--- config.mk ---
export PLATFORM = asap7
export DESIGN_NAME = sync_fifo_param
export DESIGN_NICKNAME = d
export VERILOG_FILES = /design/src/rtl/fifo_pkg.sv /design/src/rtl/fifo_ram.sv /design/src/rtl/sync_fifo_param.sv
export SDC_FILE = /design/constraint.sdc
export NUM_CORES = 1
export LEC_CHECK = 0
export ABC_AREA = 0
export BUFFER_PORTS_ARGS = -buffer_cell BUFx2_ASAP7_75t_R
export CAP_MARGIN = 20
export CORE_ASPECT_RATIO = 1.2
export CORE_MARGIN = 0.5
export CORE_UTILIZATION = 62
export CORNER = WC
export CTS_CLUSTER_DIAMETER = 30
export CTS_CLUSTER_SIZE = 30
export DETAILED_ROUTE_END_ITERATION = 6
export GPL_ROUTABILITY_DRIVEN = 0
export HOLD_SLACK_MARGIN = 2.0
export PLACE_DENSITY = 0.81
export SLEW_MARGIN = 10
export SYNTH_ARGS = -nofsm -noshare
export SYNTH_HDL_FRONTEND = slang
export SYNTH_SLANG_ARGS = --single-unit
export TNS_END_PERCENT = 20
--- constraint.sdc ---
# times in ps, capacitances in fF
create_clock -name Clk -period 525 [get_ports Clk]
set_input_delay 26.25 -clock Clk [delete_from_list [all_inputs] [get_ports Clk]]
set_output_delay 26.25 -clock Clk [all_outputs]
set_load 2 [all_outputs]
--- src/rtl/fifo_pkg.sv ---
// Shared definitions for the FIFO family: read-mode encodings, pointer sizing
// and parameter-legality helpers checked at elaboration.
package fifo_pkg;

  localparam int MODE_REGISTERED = 0;
  localparam int MODE_FWFT       = 1;

  // Pointer width: one extra MSB beyond the address so full and empty differ on wrap.
  function automatic int ptrWidth(input int depth);
    return $clog2(depth) + 1;
  endfunction

  function automatic bit depthLegal(input int depth);
    return (depth >= 4) && ((depth & (depth - 1)) == 0);
  endfunction

  function automatic bit afLegal(input int afThresh, input int depth);
    return (afThresh >= 1) && (afThresh <= depth);
  endfunction

  function automatic bit aeLegal(input int aeThresh, input int depth);
    return (aeThresh >= 0) && (aeThresh <= depth - 1);
  endfunction

  function automatic bit modeLegal(input int fwft);
    return (fwft == MODE_REGISTERED) || (fwft == MODE_FWFT);
  endfunction

endpackage

--- src/rtl/fifo_ram.sv ---
// WIDTH x DEPTH register array: one synchronous write port, one asynchronous
// read port. Shared with the dual-clock FIFO.
module fifo_ram #(
  parameter int WIDTH = 8,
  parameter int DEPTH = 16
) (
  input  logic                     Clk,
  input  logic                     writeEn,
  input  logic [$clog2(DEPTH)-1:0] writeAddr,
  input  logic [WIDTH-1:0]         writeData,
  input  logic [$clog2(DEPTH)-1:0] readAddr,
  output logic [WIDTH-1:0]         readData
);

  logic [WIDTH-1:0] mem [DEPTH];

  // Store the write word; storage content is undefined after reset.
  // NOTE: the array has no reset on purpose -- resetting it would turn a plain
  // register file into DEPTH*WIDTH reset flops; pointers alone define validity.
  always_ff @(posedge Clk) begin
    if (writeEn) mem[writeAddr] <= writeData;
  end

  assign readData = mem[readAddr];

endmodule

--- src/rtl/sync_fifo_param.sv ---
// Single-clock FIFO with registered or first-word-fall-through read, occupancy
// count, almost-full/empty thresholds and sticky overflow/underflow flags.
module sync_fifo_param #(
  parameter int WIDTH     = 8,
  parameter int DEPTH     = 16,
  parameter int AF_THRESH = 12,
  parameter int AE_THRESH = 2,
  parameter int FWFT      = 0
) (
  input  logic                     Clk,
  input  logic                     reset,
  input  logic                     ControlIn,
  input  logic [WIDTH-1:0]         dataIn,
  output logic                     haltInput,
  input  logic                     ReadEn,
  output logic [WIDTH-1:0]         dataOut,
  output logic                     dataValid,
  output logic                     empty,
  output logic                     almostFull,
  output logic                     almostEmpty,
  output logic [$clog2(DEPTH):0]   fillLevel,
  output logic                     overflow,
  output logic                     underflow,
  input  logic                     ClearFlags
);

  import fifo_pkg::*;

  localparam int AW = $clog2(DEPTH);
  localparam int PW = ptrWidth(DEPTH);

  if (!depthLegal(DEPTH)) begin : gDepthCheck
    $error("sync_fifo_param: DEPTH must be a power of two and >= 4");
  end
  if (!afLegal(AF_THRESH, DEPTH)) begin : gAfCheck
    $error("sync_fifo_param: AF_THRESH must be in 1..DEPTH");
  end
  if (!aeLegal(AE_THRESH, DEPTH)) begin : gAeCheck
    $error("sync_fifo_param: AE_THRESH must be in 0..DEPTH-1");
  end
  if (!modeLegal(FWFT) || WIDTH < 1) begin : gModeCheck
    $error("sync_fifo_param: FWFT must be 0 or 1 and WIDTH >= 1");
  end

  logic [PW-1:0]    wPtr, rPtr, wPtrNext, rPtrNext, fillNext;
  logic             writeAccept, readAccept, emptyNext, fullNext;
  logic             dataValidNext;
  logic [WIDTH-1:0] dataOutNext, ramReadData;
  logic [AW-1:0]    ramReadAddr;

  // FWFT presents the word at the post-pop read pointer; registered mode reads the current head.
  assign ramReadAddr = (FWFT == MODE_FWFT) ? rPtrNext[AW-1:0] : rPtr[AW-1:0];

  fifo_ram #(.WIDTH(WIDTH), .DEPTH(DEPTH)) uRam (
    .Clk       (Clk),
    .writeEn   (writeAccept),
    .writeAddr (wPtr[AW-1:0]),
    .writeData (dataIn),
    .readAddr  (ramReadAddr),
    .readData  (ramReadData)
  );

  // Next-state for pointers, occupancy, full/empty and read data.
  // NOTE: every signal gets a default at the top so no path leaves it unassigned (no latch).
  always_comb begin
    writeAccept   = ControlIn && !haltInput;
    readAccept    = ReadEn && !empty;
    wPtrNext      = wPtr + PW'(writeAccept);
    rPtrNext      = rPtr + PW'(readAccept);
    fillNext      = fillLevel;
    case ({writeAccept, readAccept})
      2'b10:   fillNext = fillLevel + PW'(1);
      2'b01:   fillNext = fillLevel - PW'(1);
      default: fillNext = fillLevel;
    endcase
    emptyNext     = (wPtrNext == rPtrNext);
    fullNext      = (wPtrNext[AW-1:0] == rPtrNext[AW-1:0]) && (wPtrNext[AW] != rPtrNext[AW]);
    dataOutNext   = dataOut;
    dataValidNext = 1'b0;
    if (FWFT == MODE_FWFT) begin
      // A word written into the slot that becomes the head bypasses the array.
      dataOutNext   = (writeAccept && (wPtr == rPtrNext)) ? dataIn : ramReadData;
      dataValidNext = !emptyNext;
    end else begin
      if (readAccept) dataOutNext = ramReadData;
      dataValidNext = readAccept;
    end
  end

  // Register pointers, flags and output data together so all track the post-edge state.
  // NOTE: non-blocking assignments keep every flop sampling pre-edge values.
  always_ff @(posedge Clk or negedge reset) begin
    if (!reset) begin
      wPtr        <= '0;
      rPtr        <= '0;
      empty       <= 1'b1;
      haltInput   <= 1'b0;
      fillLevel   <= '0;
      almostFull  <= 1'b0;
      almostEmpty <= 1'b1;
      dataOut     <= '0;
      dataValid   <= 1'b0;
    end else begin
      wPtr        <= wPtrNext;
      rPtr        <= rPtrNext;
      empty       <= emptyNext;
      haltInput   <= fullNext;
      fillLevel   <= fillNext;
      almostFull  <= (fillNext >= PW'(AF_THRESH));
      almostEmpty <= (fillNext <= PW'(AE_THRESH));
      dataOut     <= dataOutNext;
      dataValid   <= dataValidNext;
    end
  end

  // Sticky error flags; a new error in the same cycle beats ClearFlags.
  always_ff @(posedge Clk or negedge reset) begin
    if (!reset) begin
      overflow  <= 1'b0;
      underflow <= 1'b0;
    end else begin
      if (ControlIn && haltInput) overflow <= 1'b1;
      else if (ClearFlags)        overflow <= 1'b0;
      if (ReadEn && empty)        underflow <= 1'b1;
      else if (ClearFlags)        underflow <= 1'b0;
    end
  end

endmodule
[Yosys cells after proc, flatten, opt, wreduce, memory -nomap -nowiden]
Memories as Yosys holds them, arrays and structs flattened. A register that Yosys moved wholly into a read port is not among the register bits.
Cells that the tools add are included.
Word-level totals
  memories: 1
  register bits after elaboration: 22
  bits in writable memories: 128
  input bits: 13
  output and inout bits: 20
  word-level logic and storage cells: 38
Cells by class
  reductions and logical operators: 10
  add/sub/neg operators: 4
  $lt $le $gt $ge: 2
  equal/unequal tests: 5
  mux-type cells: 6
Memory list
  uRam.mem: depth 16, bits a word 8, read ports 1, clocked after Yosys merged registers in 1, wr ports 1, RTL line fifo_ram.sv:15  | logic [WIDTH-1:0] mem [DEPTH];
Operator list (count)
  5-bit by 1-bit adder with 5-bit output: 2
  5-bit case mux with 2 select lines: 1
  5-bit by 1-bit adder with 5-bit output, second input constant: 1
  5-bit == test: 1
  5-bit by 4-bit greater-or-equal comparator with 1-bit output, second input constant: 1
  5-bit by 2-bit less-or-equal comparator with 1-bit output, second input constant: 1
  1-bit logical AND: 5
  1-bit 2-to-1 mux: 5
  5-bit by 1-bit subtractor with 5-bit output, second input constant: 1
  4-bit == test: 1
  2-bit nonzero test: 2
  1-bit zero test: 3
  2-bit by 1-bit == test with 1-bit output, second input constant: 1
  2-bit == test, second input constant: 1
  1-bit inequality test: 1

[Logic depth before layout (Yosys ltp)]
Gate-level depths: netlist of run 1.
  word-level depth: 5
  gate-level depth with buffers: 9
  gate-level depth less buffers: 9

[Hierarchy]
From an unflattened synthesis of run 1, not the netlist that was laid out.
Unflattened totals
  cells, all modules: 840
  area, all modules: 114.628 µm²
Modules (own cells, without submodules)
  fifo_ram: seq. area each 37.325 µm², area an instance 91.810 µm², cells an instance 694, times used 1
  sync_fifo_param: seq. area each 11.372 µm², area an instance 22.818 µm², cells an instance 146, times used 1

[Worst setup path after synthesis of run 1]
No wires, ideal clock.
  path type: register -> register
  from: register haltInput
  to: register almostEmpty
  period minus slack after synthesis: 496.0 ps
  required time: 488.2 ps
  library setup time: 36.8 ps
  setup slack: 29.0 ps
  arrival: 459.2 ps
  cell stages (with the launch flop): 8
  path buffers: 0
  cells stage by stage: DFFASRHQNx1 NAND2x2 AND2x2 FAx1 AND2x2 AO32x1 XNOR2x2 AND5x1
On the way
  cells in the longest elaborated chain, start to end: 5
  elaborated cells on any way between the ends: 6
  classes of those cells: 1 x order compare; 2 x eq/ne; 1 x mux; 2 x reduce/logical
RTL lines
  start, declared: RTL line sync_fifo_param.sv:14  | output logic haltInput,
  start signal, assigned: RTL line sync_fifo_param.sv:107  | haltInput <= fullNext;
  1-bit zero test *: RTL line sync_fifo_param.sv:66  | writeAccept = ControlIn && !haltInput;
  1-bit logical AND *: RTL line sync_fifo_param.sv:66
  2-bit by 1-bit == test with 1-bit output / 2-bit == test (equally long branches): RTL line sync_fifo_param.sv:71  | case ({writeAccept, readAccept})
  5-bit case mux with 2 select lines *: RTL line sync_fifo_param.sv:71
  5-bit by 2-bit less-or-equal comparator with 1-bit output *: RTL line sync_fifo_param.sv:110  | almostEmpty <= (fillNext <= PW'(AE_THRESH));
  end signal, assigned: RTL line sync_fifo_param.sv:110
  end, declared: RTL line sync_fifo_param.sv:20  | output logic almostEmpty,
Every way passes the cells marked *; elsewhere a longest branch is shown, timed or not.
A chain may end at the register's enable or synchronous reset.

[Final worst setup path of run 1]
  from: register empty
  to: register almostEmpty
On the way
  cells in the longest elaborated chain, start to end: 5
  elaborated cells on any way between the ends: 6
  classes of those cells: 1 x order compare; 2 x eq/ne; 1 x mux; 2 x reduce/logical
RTL lines
  start, declared: RTL line sync_fifo_param.sv:18  | output logic empty,
  start signal, assigned: RTL line sync_fifo_param.sv:106  | empty <= emptyNext;
  1-bit zero test *: RTL line sync_fifo_param.sv:67  | readAccept = ReadEn && !empty;
  1-bit logical AND *: RTL line sync_fifo_param.sv:67
  2-bit by 1-bit == test with 1-bit output / 2-bit == test (equally long branches): RTL line sync_fifo_param.sv:71
  5-bit case mux with 2 select lines *: RTL line sync_fifo_param.sv:71
  5-bit by 2-bit less-or-equal comparator with 1-bit output *: RTL line sync_fifo_param.sv:110
Marked as above.

==> metrics.md, run 1 <==
| Metric | Value |
|---|---|
| Worst hold path type | in -> async |
| Initial Util | 62.8% |
| Final core occ | 69.3% |
| Most common cell after layout, fill and taps aside | NAND2x1 |
| Post-route ant nets | 0 |
| Clock network fraction of design power | 17.0% |
| Share of post-route cells with drive strength above 1 | 32.4% |
| Status | finished clean |
| Core area | 178 um^2 |
| Worst-Skew Late Latency | 125 ps |
| # setup viols final | 0 |
| Commonest non-fill, non-tap cells in the layout | 131 x NAND2x1, 128 x DFFHQNx1, 99 x INVx1, 89 x AO21x1, 81 x BUFx2 |
| Die Y-Extent | 15.7 um |
| Clock skew | 8.64 ps |
| Arrival time worst endpoint | 589 ps |
| VDD IR max | 3820 uV |
| Distinct cell type count after synthesis | 36 |
| Final WL | 2170 um |
| Mapped Area | 112 um^2 |
| CTS tree | built |
| Element type at the critical path start | register |
| Final Hold Fails | 0 |
| Comb power frac | 44.9% |
| Via-per-instance ratio | 7.30 |
| Crit-path leading delay family | simple AND/OR/NAND/NOR gates |
| Design Power | 0.00165 W |
| Largest net degree at the start of global routing | 37 |
| Via Count | 7687 |
| Final setup margin | 24.7 ps |
| #FFs+latches synth | 158 |
| Area leader, netlist | DFFHQNx1 |
| Syn avg cell area | 0.130 um^2 |
| Sw frac | 32.6% |
| Die Area | 208 um^2 |
| DRT Pass-1 Iters | 4 |
| Average wire per standard cell | 2.06 um |
| Pwr/cell area | 13400 mW/mm^2 |
| Area delta synth->final | 10.4% |
| Clk pin slew, worst setup/hold paths | 24 ps |
| N_diodes | 0 |
| Post-Synthesis Cells | 862 |
| CP max FO | 6 |
| Psw | 0.000539 W |
| CP bufs+invs | 1 |
| Clock root buffer | BUFx4 |
| RSZ-0062 raised after global routing | no |
| Setup TNS | 0 ps |
| Resized cells post-CTS | 0 |
| Period utilization | 95.3% |
| First-pass GRT wire length | 3450 um |
| Synth warn | 1 |
| Leakage power | 1290 nW |
| IO Port Bufs | 32 |
| Worst-path cell chain | NAND2x1 -> INVx1 -> AND2x2 -> FAx1 -> NOR2x1 -> AO32x1 -> XNOR2x2 -> AND5x1 |
| Fin nets | 946 |
| Clock Path Buffers | 2 |
| Hold_ws | 5.60 ps |
| Max-slew violation count | 0 |
| Maxcap violations | 0 |
| Pre-CTS setup slack | 33.4 ps |
| Critical-path top delay cell | DFFASRHQNx1 |
| Reg power frac | 38.1% |
| Fmax | 2000 MHz |
| Total CTS buffers | 17 |
| DRC viols | 0 |
| CP max stage delay | 101 ps |
| Fin crit period | 500 ps |
| Rel. slew slack | 26.4% |
| DPL Wire Length | 1430 um |
| Global route overflow | 0 |
| Area fraction of the dominant cell type after synthesis | 33.4% |
| Number of H-tree levels | 4 |
| Worst slew pin tran | 236 ps |
| CP endpoint kind | register |
| Sequential share of the synthesized area | 43.6% |
| Total track usage | 13.0% |
| Internal | 0.00111 W |
| CTS sink cnt | 158 |
| Kind of critical path | reg -> reg |
| Synth area leaders | DFFHQNx1 33%, NAND2x1 10%, DFFASRHQNx1 10%, OA211x2 7.4%, AO21x1 7.0% |
| I/O Pins | 33 |
| DR iter-0 viols | 177 |
| Req. time, crit path | 614 ps |
| Vias in the first global route | 6977 |
| Die width | 13.3 um |
| # rows | 54 |
## synth_stat cells
master,instances
BUFx12f,3
OR5x1,3
BUFx6f,1
NAND3x1,1
INVx1,99
AO22x1,3
BUFx2,42
BUFx4f,2
NAND2x1,131
OA31x2,2
AND5x1,1
AND4x1,7
DFFHQNx1,128
OA211x2,71
XNOR2x2,11
AO31x2,1
OR4x1,4
AOI21x1,1
AO221x1,3
XNOR2x1,1
XOR2x2,4
OR2x2,2
FAx1,1
BUFx3,23
AO21x1,89
OR3x1,34
AND3x1,31
OA21x2,74
AO32x1,2
OAI21x1,1
NOR2x1,38
XOR2x1,1
NAND2x2,1
DFFASRHQNx1,30
AND2x2,15
TIEHIx1,1
## path summary, 6_finish.rpt
kind                                 from         endpoint  slack (ps)  cells after the start
setup / recovery                    empty      almostEmpty          25                      8
hold reg to reg            uRam.mem[6][5]   uRam.mem[6][5]          97                      2
hold / removal                      reset         overflow           6                      4
max in group asynchronous           reset      almostEmpty         408                      4
min in group Clk                dataIn[5]  uRam.mem[12][5]          10                      3
setup reg to reg                    empty      almostEmpty          25                      8
## power groups by stage
stage                     Combinational (W)  Sequential, W  Clock [W]
after global routing               0.000774       0.000637   0.000292
after detailed placement           0.000728       0.000638          0
after floorplan                    0.000685       0.000617          0
final                              0.000743       0.000629   0.000282
after CTS                          0.000736       0.000629   0.000283
after global placement             0.000719       0.000636          0
## metal layers
metal / vias to the layer above / wire length, um / global-route usage (%)
M1: 2965 / - / -
M2: 4143 / 759 / 30.0
M3: 530 / 1130 / 27.4
M4: 49 / 249 / 3.31
M5: 0 / 34 / 2.43
M6: 0 / 0 / 0
M7: - / 0 / 0
## cell families (layout without fill, tap and decap cells)
logic type | after synthesis | count (layout) | share of synthesized area (%)
simple gates | 268 | 268 | 21.4
xor+xnor | 17 | 17 | 2.47
compound gates | 247 | 247 | 22.9
fa+ha+maj | 1 | 1 | 0.183
buf+inv | 170 | 224 | 9.46
flops | 158 | 158 | 43.6
other cells | 1 | 30 | 0.0392
## area by class of cell
cell class	count	area, um^2
fill	848	54.6
multi-input combinational	533	52.4
sequential	158	48.7
timing repair buffer	93	7.46
clock buffer	24	5.28
inverter	99	4.33
tap	108	3.15
tie	30	1.31
clock inverter	8	0.729
## worst reg2reg max path: cells and delay by family (launching register included)
family                   cells  stage delay (ps)
AND/OR/NAND/NOR              4              174
flip-flops                   1              101
adder cells (fa/ha/maj)      1               66
AO/OA/AOI/OAI                1               52
XOR/XNOR                     1               51
buffers and inverters        1               20
## what timing repair did
item / 4_1_cts / 5_1_grt
hold buffers: 24 / 5
hold endpoints to repair: 159 / 16
setup buffers: 0 / 0
## per-stage QoR
stage / std cells / area, um^2
floorplan: 891 / 113
global placement: 992 / 115
detailed placement: 992 / 115
CTS: 1048 / 123
global route: 1053 / 123
finish: 1053 / 123
## registers in the layout (all words and copies together) (netlist names)
name / count
underflow: 1
haltInput: 1
uRam.mem: 128
wPtr: 5
dataOut: 8
overflow: 1
fillLevel: 5
dataValid: 1
almostEmpty: 1
empty: 1
rPtr: 5
almostFull: 1
(Power assumes the default switching activity.)
==> run 2: changes to the inputs <==
Clock period 525 ps to 490 ps, I/O delays scaled along.
==> run 2 against run 1 <==
Compared with the run above:
- clock skew fell by 0.96 ps
- cell count rose by 1.0%
- global-route usage rose by 0.11 points
- register-to-register slack got worse by 22 ps
- utilization fell by 0.074 points
- critical path depth did not move
- worst setup slack got worse by 22 ps
- count of clock-buffer cells in the layout rose by 1
- first-iteration DRC count rose by 45%
- cell area fell by 0.11%
==> metrics.md, run 2 (synthesized netlist as in run 1, its figures left out) <==
| Metric | Value |
|---|---|
| Pwr/cell area | 14100 mW/mm^2 (+5.5%) |
| N_diodes | 0 (unchanged) |
| Final Hold Fails | 0 (unchanged) |
| CTS sink cnt | 158 (unchanged) |
| Hold path start | dataIn[6] |
| RSZ-0062 raised after global routing | yes |
| Largest net degree at the start of global routing | 31 (-16%) |
| Design Power | 0.00174 W (+5.4%) |
| Core area | 178 um^2 (unchanged) |
| Fin nets | 957 (+1.2%) |
| # setup viols final | 0 (unchanged) |
| Vias in the first global route | 7108 (+1.9%) |
| Post-route ant nets | 0 (unchanged) |
| Via-per-instance ratio | 7.17 (-1.7%) |
| Reg2Reg Depth | 8 (unchanged) |
| Grt M3 use | 28.2% (+0.79 points) |
| Fin area | 123 um^2 (-0.11%) |
| Reg power frac | 38.3% (+0.2 points) |
| Setup TNS | 0 ps (unchanged) |
| Commonest non-fill, non-tap cells in the layout | 131 x NAND2x1, 128 x DFFHQNx1, 99 x INVx1, 95 x BUFx2, 89 x AO21x1 |
| Req. time, crit path | 580 ps (-34 ps) |
| Resized cells post-CTS | 0 (unchanged) |
| Clock skew | 7.68 ps (-0.961 ps) |
| Worst hold path type | in -> reg |
| Status | finished clean |
| Clock root buffer | BUFx4 |
| Total track usage | 13.1% (+0.11 points) |
| Arrival time worst endpoint | 578 ps (-11 ps) |
| Hold path endpoint | uRam.mem[8][6] |
| Rel. slew slack | 31.7% (+5.3 points) |
| Number of H-tree levels | 4 (unchanged) |
| Initial Util | 62.8% (unchanged) |
| Clock network fraction of design power | 15.6% (-1.4 points) |
| CTS tree | built |
| Top flop regs | uRam.mem x128, dataOut x8 |
| DPL Wire Length | 1460 um (+2.4%) |
| Average wire per standard cell | 2.05 um (-0.49%) |
| M2 Usage GRT | 29.2% (-0.75 points) |
| M4 usage | 2.72% (-0.59 points) |
| Area delta synth->final | 10.3% |
| Psw | 0.000574 W (+6.5%) |
| Comb power frac | 46.2% (+1.3 points) |
| DRC viols | 0 (unchanged) |
| CP endpoint kind | register |
| Leakage power | 1290 nW (-0.67%) |
| IO Port Bufs | 32 (unchanged) |
| Fmax | 2050 MHz (+2.6%) |
| Die Area | 208 um^2 (unchanged) |
| First-pass GRT wire length | 3450 um (unchanged) |
| Clock Path Buffers | 2 (unchanged) |
| CP max FO | 4 (-2) |
| Via Count | 7633 (-0.70%) |
| Clk pin slew, worst setup/hold paths | 24 ps (about the same) |
| Element type at the critical path start | register |
| Global routing's busiest layer | M2 |
| Largest register FFs | 128 (unchanged) |
| Final Instance Count excl. Fillers | 1064 (+1.0%) |
| Die Y-Extent | 15.7 um (unchanged) |
| FILL cells | 867 (+2.2%) |
| DRT Pass-1 Iters | 4 (unchanged) |
| DR iter-0 viols | 257 (+45%) |
| Share of post-route cells with drive strength above 1 | 33.2% (+0.78 points) |
| Largest Register | uRam.mem |
| Die width | 13.3 um (unchanged) |
| Maxcap violations | 0 (unchanged) |
| I/O Pins | 33 (unchanged) |
| Final WL | 2180 um (+0.55%) |
| # rows | 54 (unchanged) |
| Area post-placement | 115 um^2 (+0.22%) |
| Pre-CTS setup slack | 8.80 ps (-24.6 ps) |
| Reg2reg end | almostEmpty |
| Placed Cells incl. Taps | 998 (+0.60%) |
| Kind of critical path | reg -> reg |
| Total CTS buffers | 17 (unchanged) |
| Hold path depth | 3 |
| Period utilization | 99.5% (+4.2 points) |
| Sw frac | 32.9% (+0.35 points) |
| Global route overflow | 0 (unchanged) |
| Most common cell after layout, fill and taps aside | NAND2x1 |
| Fin crit period | 488 ps (-12.6 ps) |
| VDD IR max | 3920 uV (+2.5%) |
| Internal | 0.00117 W (+4.8%) |
| Worst-Skew Late Latency | 125 ps (about the same) |
| Worst slew pin tran | 219 ps (-17.0 ps) |
| R2R Setup Slk | 2 ps (-22 ps) |
| Final setup margin | 2.29 ps (-22.4 ps) |
| R2R Path Start | empty |
| Max-slew violation count | 0 (unchanged) |
## run 2: cell types whose count changed in the layout (fill, tap and decap cells not counted), sizes merged
| cell | delta |
|---|---|
| BUF | +12 |
| INV | -1 |
## run 2: cell type report
| type | instances | area [um^2] | share of cell area (%) |
|---|---|---|---|
| Tie cell | 30 | 1.31 | 1.06 |
| Inverter | 99 | 4.33 | 3.51 |
| Tap cell | 108 | 3.15 | 2.56 |
| Sequential cell | 158 | 48.7 | 39.5 |
| Clock inverter | 7 | 0.598 | 0.485 |
| Clock buffer | 25 | 4.67 | 3.79 |
| Multi-Input combinational cell | 533 | 52.5 | 42.6 |
| Timing Repair Buffer | 104 | 8.02 | 6.51 |
## run 2: metal layers
metal / up-vias / wire, um
M4: 44 / 232
M6: 0 / 0
M5: 0 / 43
M1: 2988 / -
M7: - / 0
M2: 4124 / 743
M3: 477 / 1160
## run 2: what timing repair did
item / in CTS / in global routing
endpoints found under the hold margin: 159 / 21
setup buffers: 0 / 6
hold buffers: 22 / 6
endpoints found under the setup margin: 0 / 1
## run 2: metrics by stage
stage | util [%] | hold WS (ps)
CTS | 68.8 | 2.87
detailed placement | 64.9 | 64.6
finish | 69.3 | 4.59
floorplan | - | -18.3
global route | 69.3 | 3.73
global placement | 64.9 | 62.9
## run 2: worst max-delay path: stages, from the launching register on
cell and delay [ps]:
DFFASRHQNx1 99, NAND2x1 32, INVx1 22, AND2x4 36, FAx1 65, NOR2x1 31, AO32x1 53, XNOR2x2 52
AND5x1 62
## run 2: how the worst max path moves through the flow
stage / depth (start not counted) / startpoint / end / slack, ps
global route: 8 / empty / almostEmpty / -13
CTS: 8 / empty / almostEmpty / 4
detailed placement: 8 / empty / almostEmpty / 9
floorplan: 7 / haltInput / almostEmpty / 0.8
finish: 8 / empty / almostEmpty / 2
global placement: 8 / empty / almostEmpty / 24
## run 2: power by group through the flow
stage,Combinational [W],Sequential (W),Clock [W]
final,0.000805,0.000667,0.000271
after global routing,0.000839,0.000675,0.000281
after CTS,0.000793,0.000667,0.000272
after global placement,0.000774,0.000674,0
after detailed placement,0.000786,0.000677,0
after floorplan,0.000734,0.000661,0
==> run 3: changes to the inputs <==
Settings changed: BUFFER_PORTS_ARGS -buffer_cell BUFx2_ASAP7_75t_R to -buffer_cell BUFx4_ASAP7_75t_R, PLACE_DENSITY 0.81 to 0.89.
==> run 3 against run 2 <==
Compared with the run above:
- sequential cell count unchanged
- clock power increased by 18%
- register-to-register slack is essentially flat
- maximum frequency fell by 0.16%
- largest power group unchanged
- worst setup slack worse by 0.77 ps
- critical path depth is 1 higher
- clock skew increased by 0.33 ps
==> metrics.md, run 3 (synthesized netlist as in run 1, its figures left out) <==
| Metric | Value |
|---|---|
| Most Frequent Cell on Critical Path | INVx1 |
| FILL cells | 746 (-14%) |
| Via-per-instance ratio | 7.47 (+4.1%) |
| Internal | 0.00121 W (+3.9%) |
| Total CTS buffers | 17 (unchanged) |
| Final WL | 2400 um (+9.8%) |
| Share of post-route cells with drive strength above 1 | 33.4% (+0.28 points) |
| Fin crit period | 488 ps (+0.771 ps) |
| Pwr/cell area | 14400 mW/mm^2 (+1.8%) |
| I/O Pins | 33 (unchanged) |
| Leakage power | 1340 nW (+4.6%) |
| Core area | 178 um^2 (unchanged) |
| CP endpoint kind | register |
| Final setup margin | 1.52 ps (-0.771 ps) |
| Fmax | 2050 MHz (-0.16%) |
| Worst-Skew Late Latency | 126 ps (about the same) |
| Status | finished clean |
| Clock network fraction of design power | 17.7% (+2.1 points) |
| Period utilization | 99.7% (+0.16 points) |
| Worst slew pin tran | 218 ps (-0.408 ps) |
| Reg power frac | 36.9% (-1.4 points) |
| Arrival time worst endpoint | 580 ps (+2 ps) |
| Sw frac | 32.9% (about the same) |
| DR WL M4 | 343 um (+48%) |
| Area delta synth->final | 12.6% |
| Final Hold Fails | 0 (unchanged) |
| Rel. slew slack | 31.8% (+0.13 points) |
| CTS tree | built |
| Clock root buffer | BUFx4 |
| Via Count | 7975 (+4.5%) |
| Worst hold path type | in -> async |
| First-pass GRT wire length | 3660 um (+6.1%) |
| WL M3 | 1260 um (+8.4%) |
| Number of H-tree levels | 4 (unchanged) |
| DRC viols | 0 (unchanged) |
| Average wire per standard cell | 2.24 um (+9.4%) |
| # rows | 54 (unchanged) |
| Fin area | 126 um^2 (+2.1%) |
| Maxcap violations | 0 (unchanged) |
| Psw | 0.000597 W (+3.9%) |
| Reg2Reg Depth | 9 (+1) |
| Initial Util | 62.8% (unchanged) |
| Crit path launch | empty |
| RSZ-0062 raised after global routing | yes |
| Die Area | 208 um^2 (unchanged) |
| WL M2 | 732 um (-1.5%) |
| Setup TNS | 0 ps (unchanged) |
| Clock Path Buffers | 2 (unchanged) |
| N_diodes | 0 (unchanged) |
| Total track usage | 14.2% (+1.1 points) |
| Pre-CTS setup slack | 9.70 ps (+0.893 ps) |
| Placed Cells incl. Taps | 1000 (+0.20%) |
| Largest net degree at the start of global routing | 34 (+9.7%) |
| Design Power | 0.00181 W (+3.9%) |
| Reg2reg end | almostEmpty |
| R2R Setup Slk | 2 ps (about the same) |
| Critical-path top delay cell | DFFASRHQNx1 |
| Max-slew violation count | 0 (unchanged) |
| IO Port Bufs | 32 (unchanged) |
| Worst-path cell chain | NAND2x1 -> INVx1 -> AND2x4 -> FAx1 -> INVx1 -> AND3x1 -> AO21x1 -> XNOR2x2 -> AND5x1 |
| Post-route ant nets | 0 (unchanged) |
| Die width | 13.3 um (unchanged) |
| Final Instance Count excl. Fillers | 1068 (+0.38%) |
| Clock skew | 8.00 ps (+0.327 ps) |
| Clk pin slew, worst setup/hold paths | 25 ps (about the same) |
| DR iter-0 viols | 204 (-21%) |
| Element type at the critical path start | register |
| Largest register FFs | 128 (unchanged) |
| Kind of critical path | reg -> reg |
| Vias in the first global route | 7029 (-1.1%) |
| # setup viols final | 0 (unchanged) |
| Fin nets | 961 (+0.42%) |
| Global route overflow | 0 (unchanged) |
| DRT Pass-1 Iters | 4 (unchanged) |
| VDD IR max | 3910 uV (-0.13%) |
| Comb power frac | 45.4% (-0.8 points) |
| Area of the multi-input gates | 52.5 um^2 (unchanged) |
| R2R Path Start | empty |
| Commonest non-fill, non-tap cells in the layout | 131 x NAND2x1, 128 x DFFHQNx1, 99 x INVx1, 89 x AO21x1, 74 x OA21x2 |
| DPL Wire Length | 1420 um (-2.9%) |
| Resized cells post-CTS | 0 (unchanged) |
| Req. time, crit path | 581 ps (about the same) |
| CP max FO | 6 (+2) |
| Largest Register | uRam.mem |
| Area post-placement | 117 um^2 (+0.96%) |
| CP max stage delay | 98 ps (about the same) |
| Top flop regs | uRam.mem x128, dataOut x8 |
| Most common cell after layout, fill and taps aside | NAND2x1 |
| CTS sink cnt | 158 (unchanged) |
| FF/Latch Area | 48.7 um^2 (unchanged) |
| Die Y-Extent | 15.7 um (unchanged) |
[run 3: power by group through the flow]
stage | Clock, W | Sequential (W) | Combinational (W)
after floorplan | 0 | 0.000661 | 0.000734
after global placement | 0 | 0.000674 | 0.000787
after detailed placement | 0 | 0.000675 | 0.000797
after CTS | 0.000321 | 0.000667 | 0.000810
after global routing | 0.000331 | 0.000675 | 0.000851
final | 0.000321 | 0.000668 | 0.000822
[run 3: per-layer routing]
layer / part of all wire (%) / global-route usage [%] / vias up
M3: 53 / 30.7 / 682
M6: 0 / 0 / 0
M1: - / - / 2994
M4: 14 / 3.54 / 68
M7: 0 / 0 / -
M2: 31 / 31.1 / 4231
M5: 2.5 / 3.62 / 0
[run 3: cell type report]
type	count	share of cell area (%)
clock inverter	9	0.916
timing repair buffer	108	7.37
clock buffer	23	4.32
sequential	158	38.7
tap	108	2.50
multi-input combinational	533	41.7
tie	30	1.04
inverter	99	3.44
[run 3: repair_timing]
item                                    in CTS  in global routing
endpoints found under the hold margin      159                  0
hold buffers                                36                  0
setup buffers                                0                  0
endpoints found under the setup margin       0                  1
[run 3: worst max-delay path, delay by kind of cell (launching register included)]
kind | cells | cell delay (ps)
xor gates and xnor gates | 1 | 49
AOI/OAI and AO/OA | 1 | 35
DFF | 1 | 98
adders and majority gates | 1 | 60
and+or+nand+nor | 4 | 157
buffers and inverters | 2 | 54
[run 3: worst max path at each step]
stage,to,slack [ps],depth (start not counted)
2_1_floorplan,almostEmpty,0.8,7
3_3_place_gp,almostEmpty,23,8
3_5_place_dp,almostEmpty,10,8
4_1_cts,almostEmpty,0.3,8
5_1_grt,almostEmpty,-10,9
6_report,almostEmpty,2,9
[run 3: stage by stage]
stage / hold slack, ps / utilization [%]
finish: 13.4 / 70.7
global route: 14.1 / 70.7
CTS: 7.82 / 70.7
detailed placement: 52.5 / 65.5
global placement: 53.1 / 65.5
floorplan: -18.3 / -
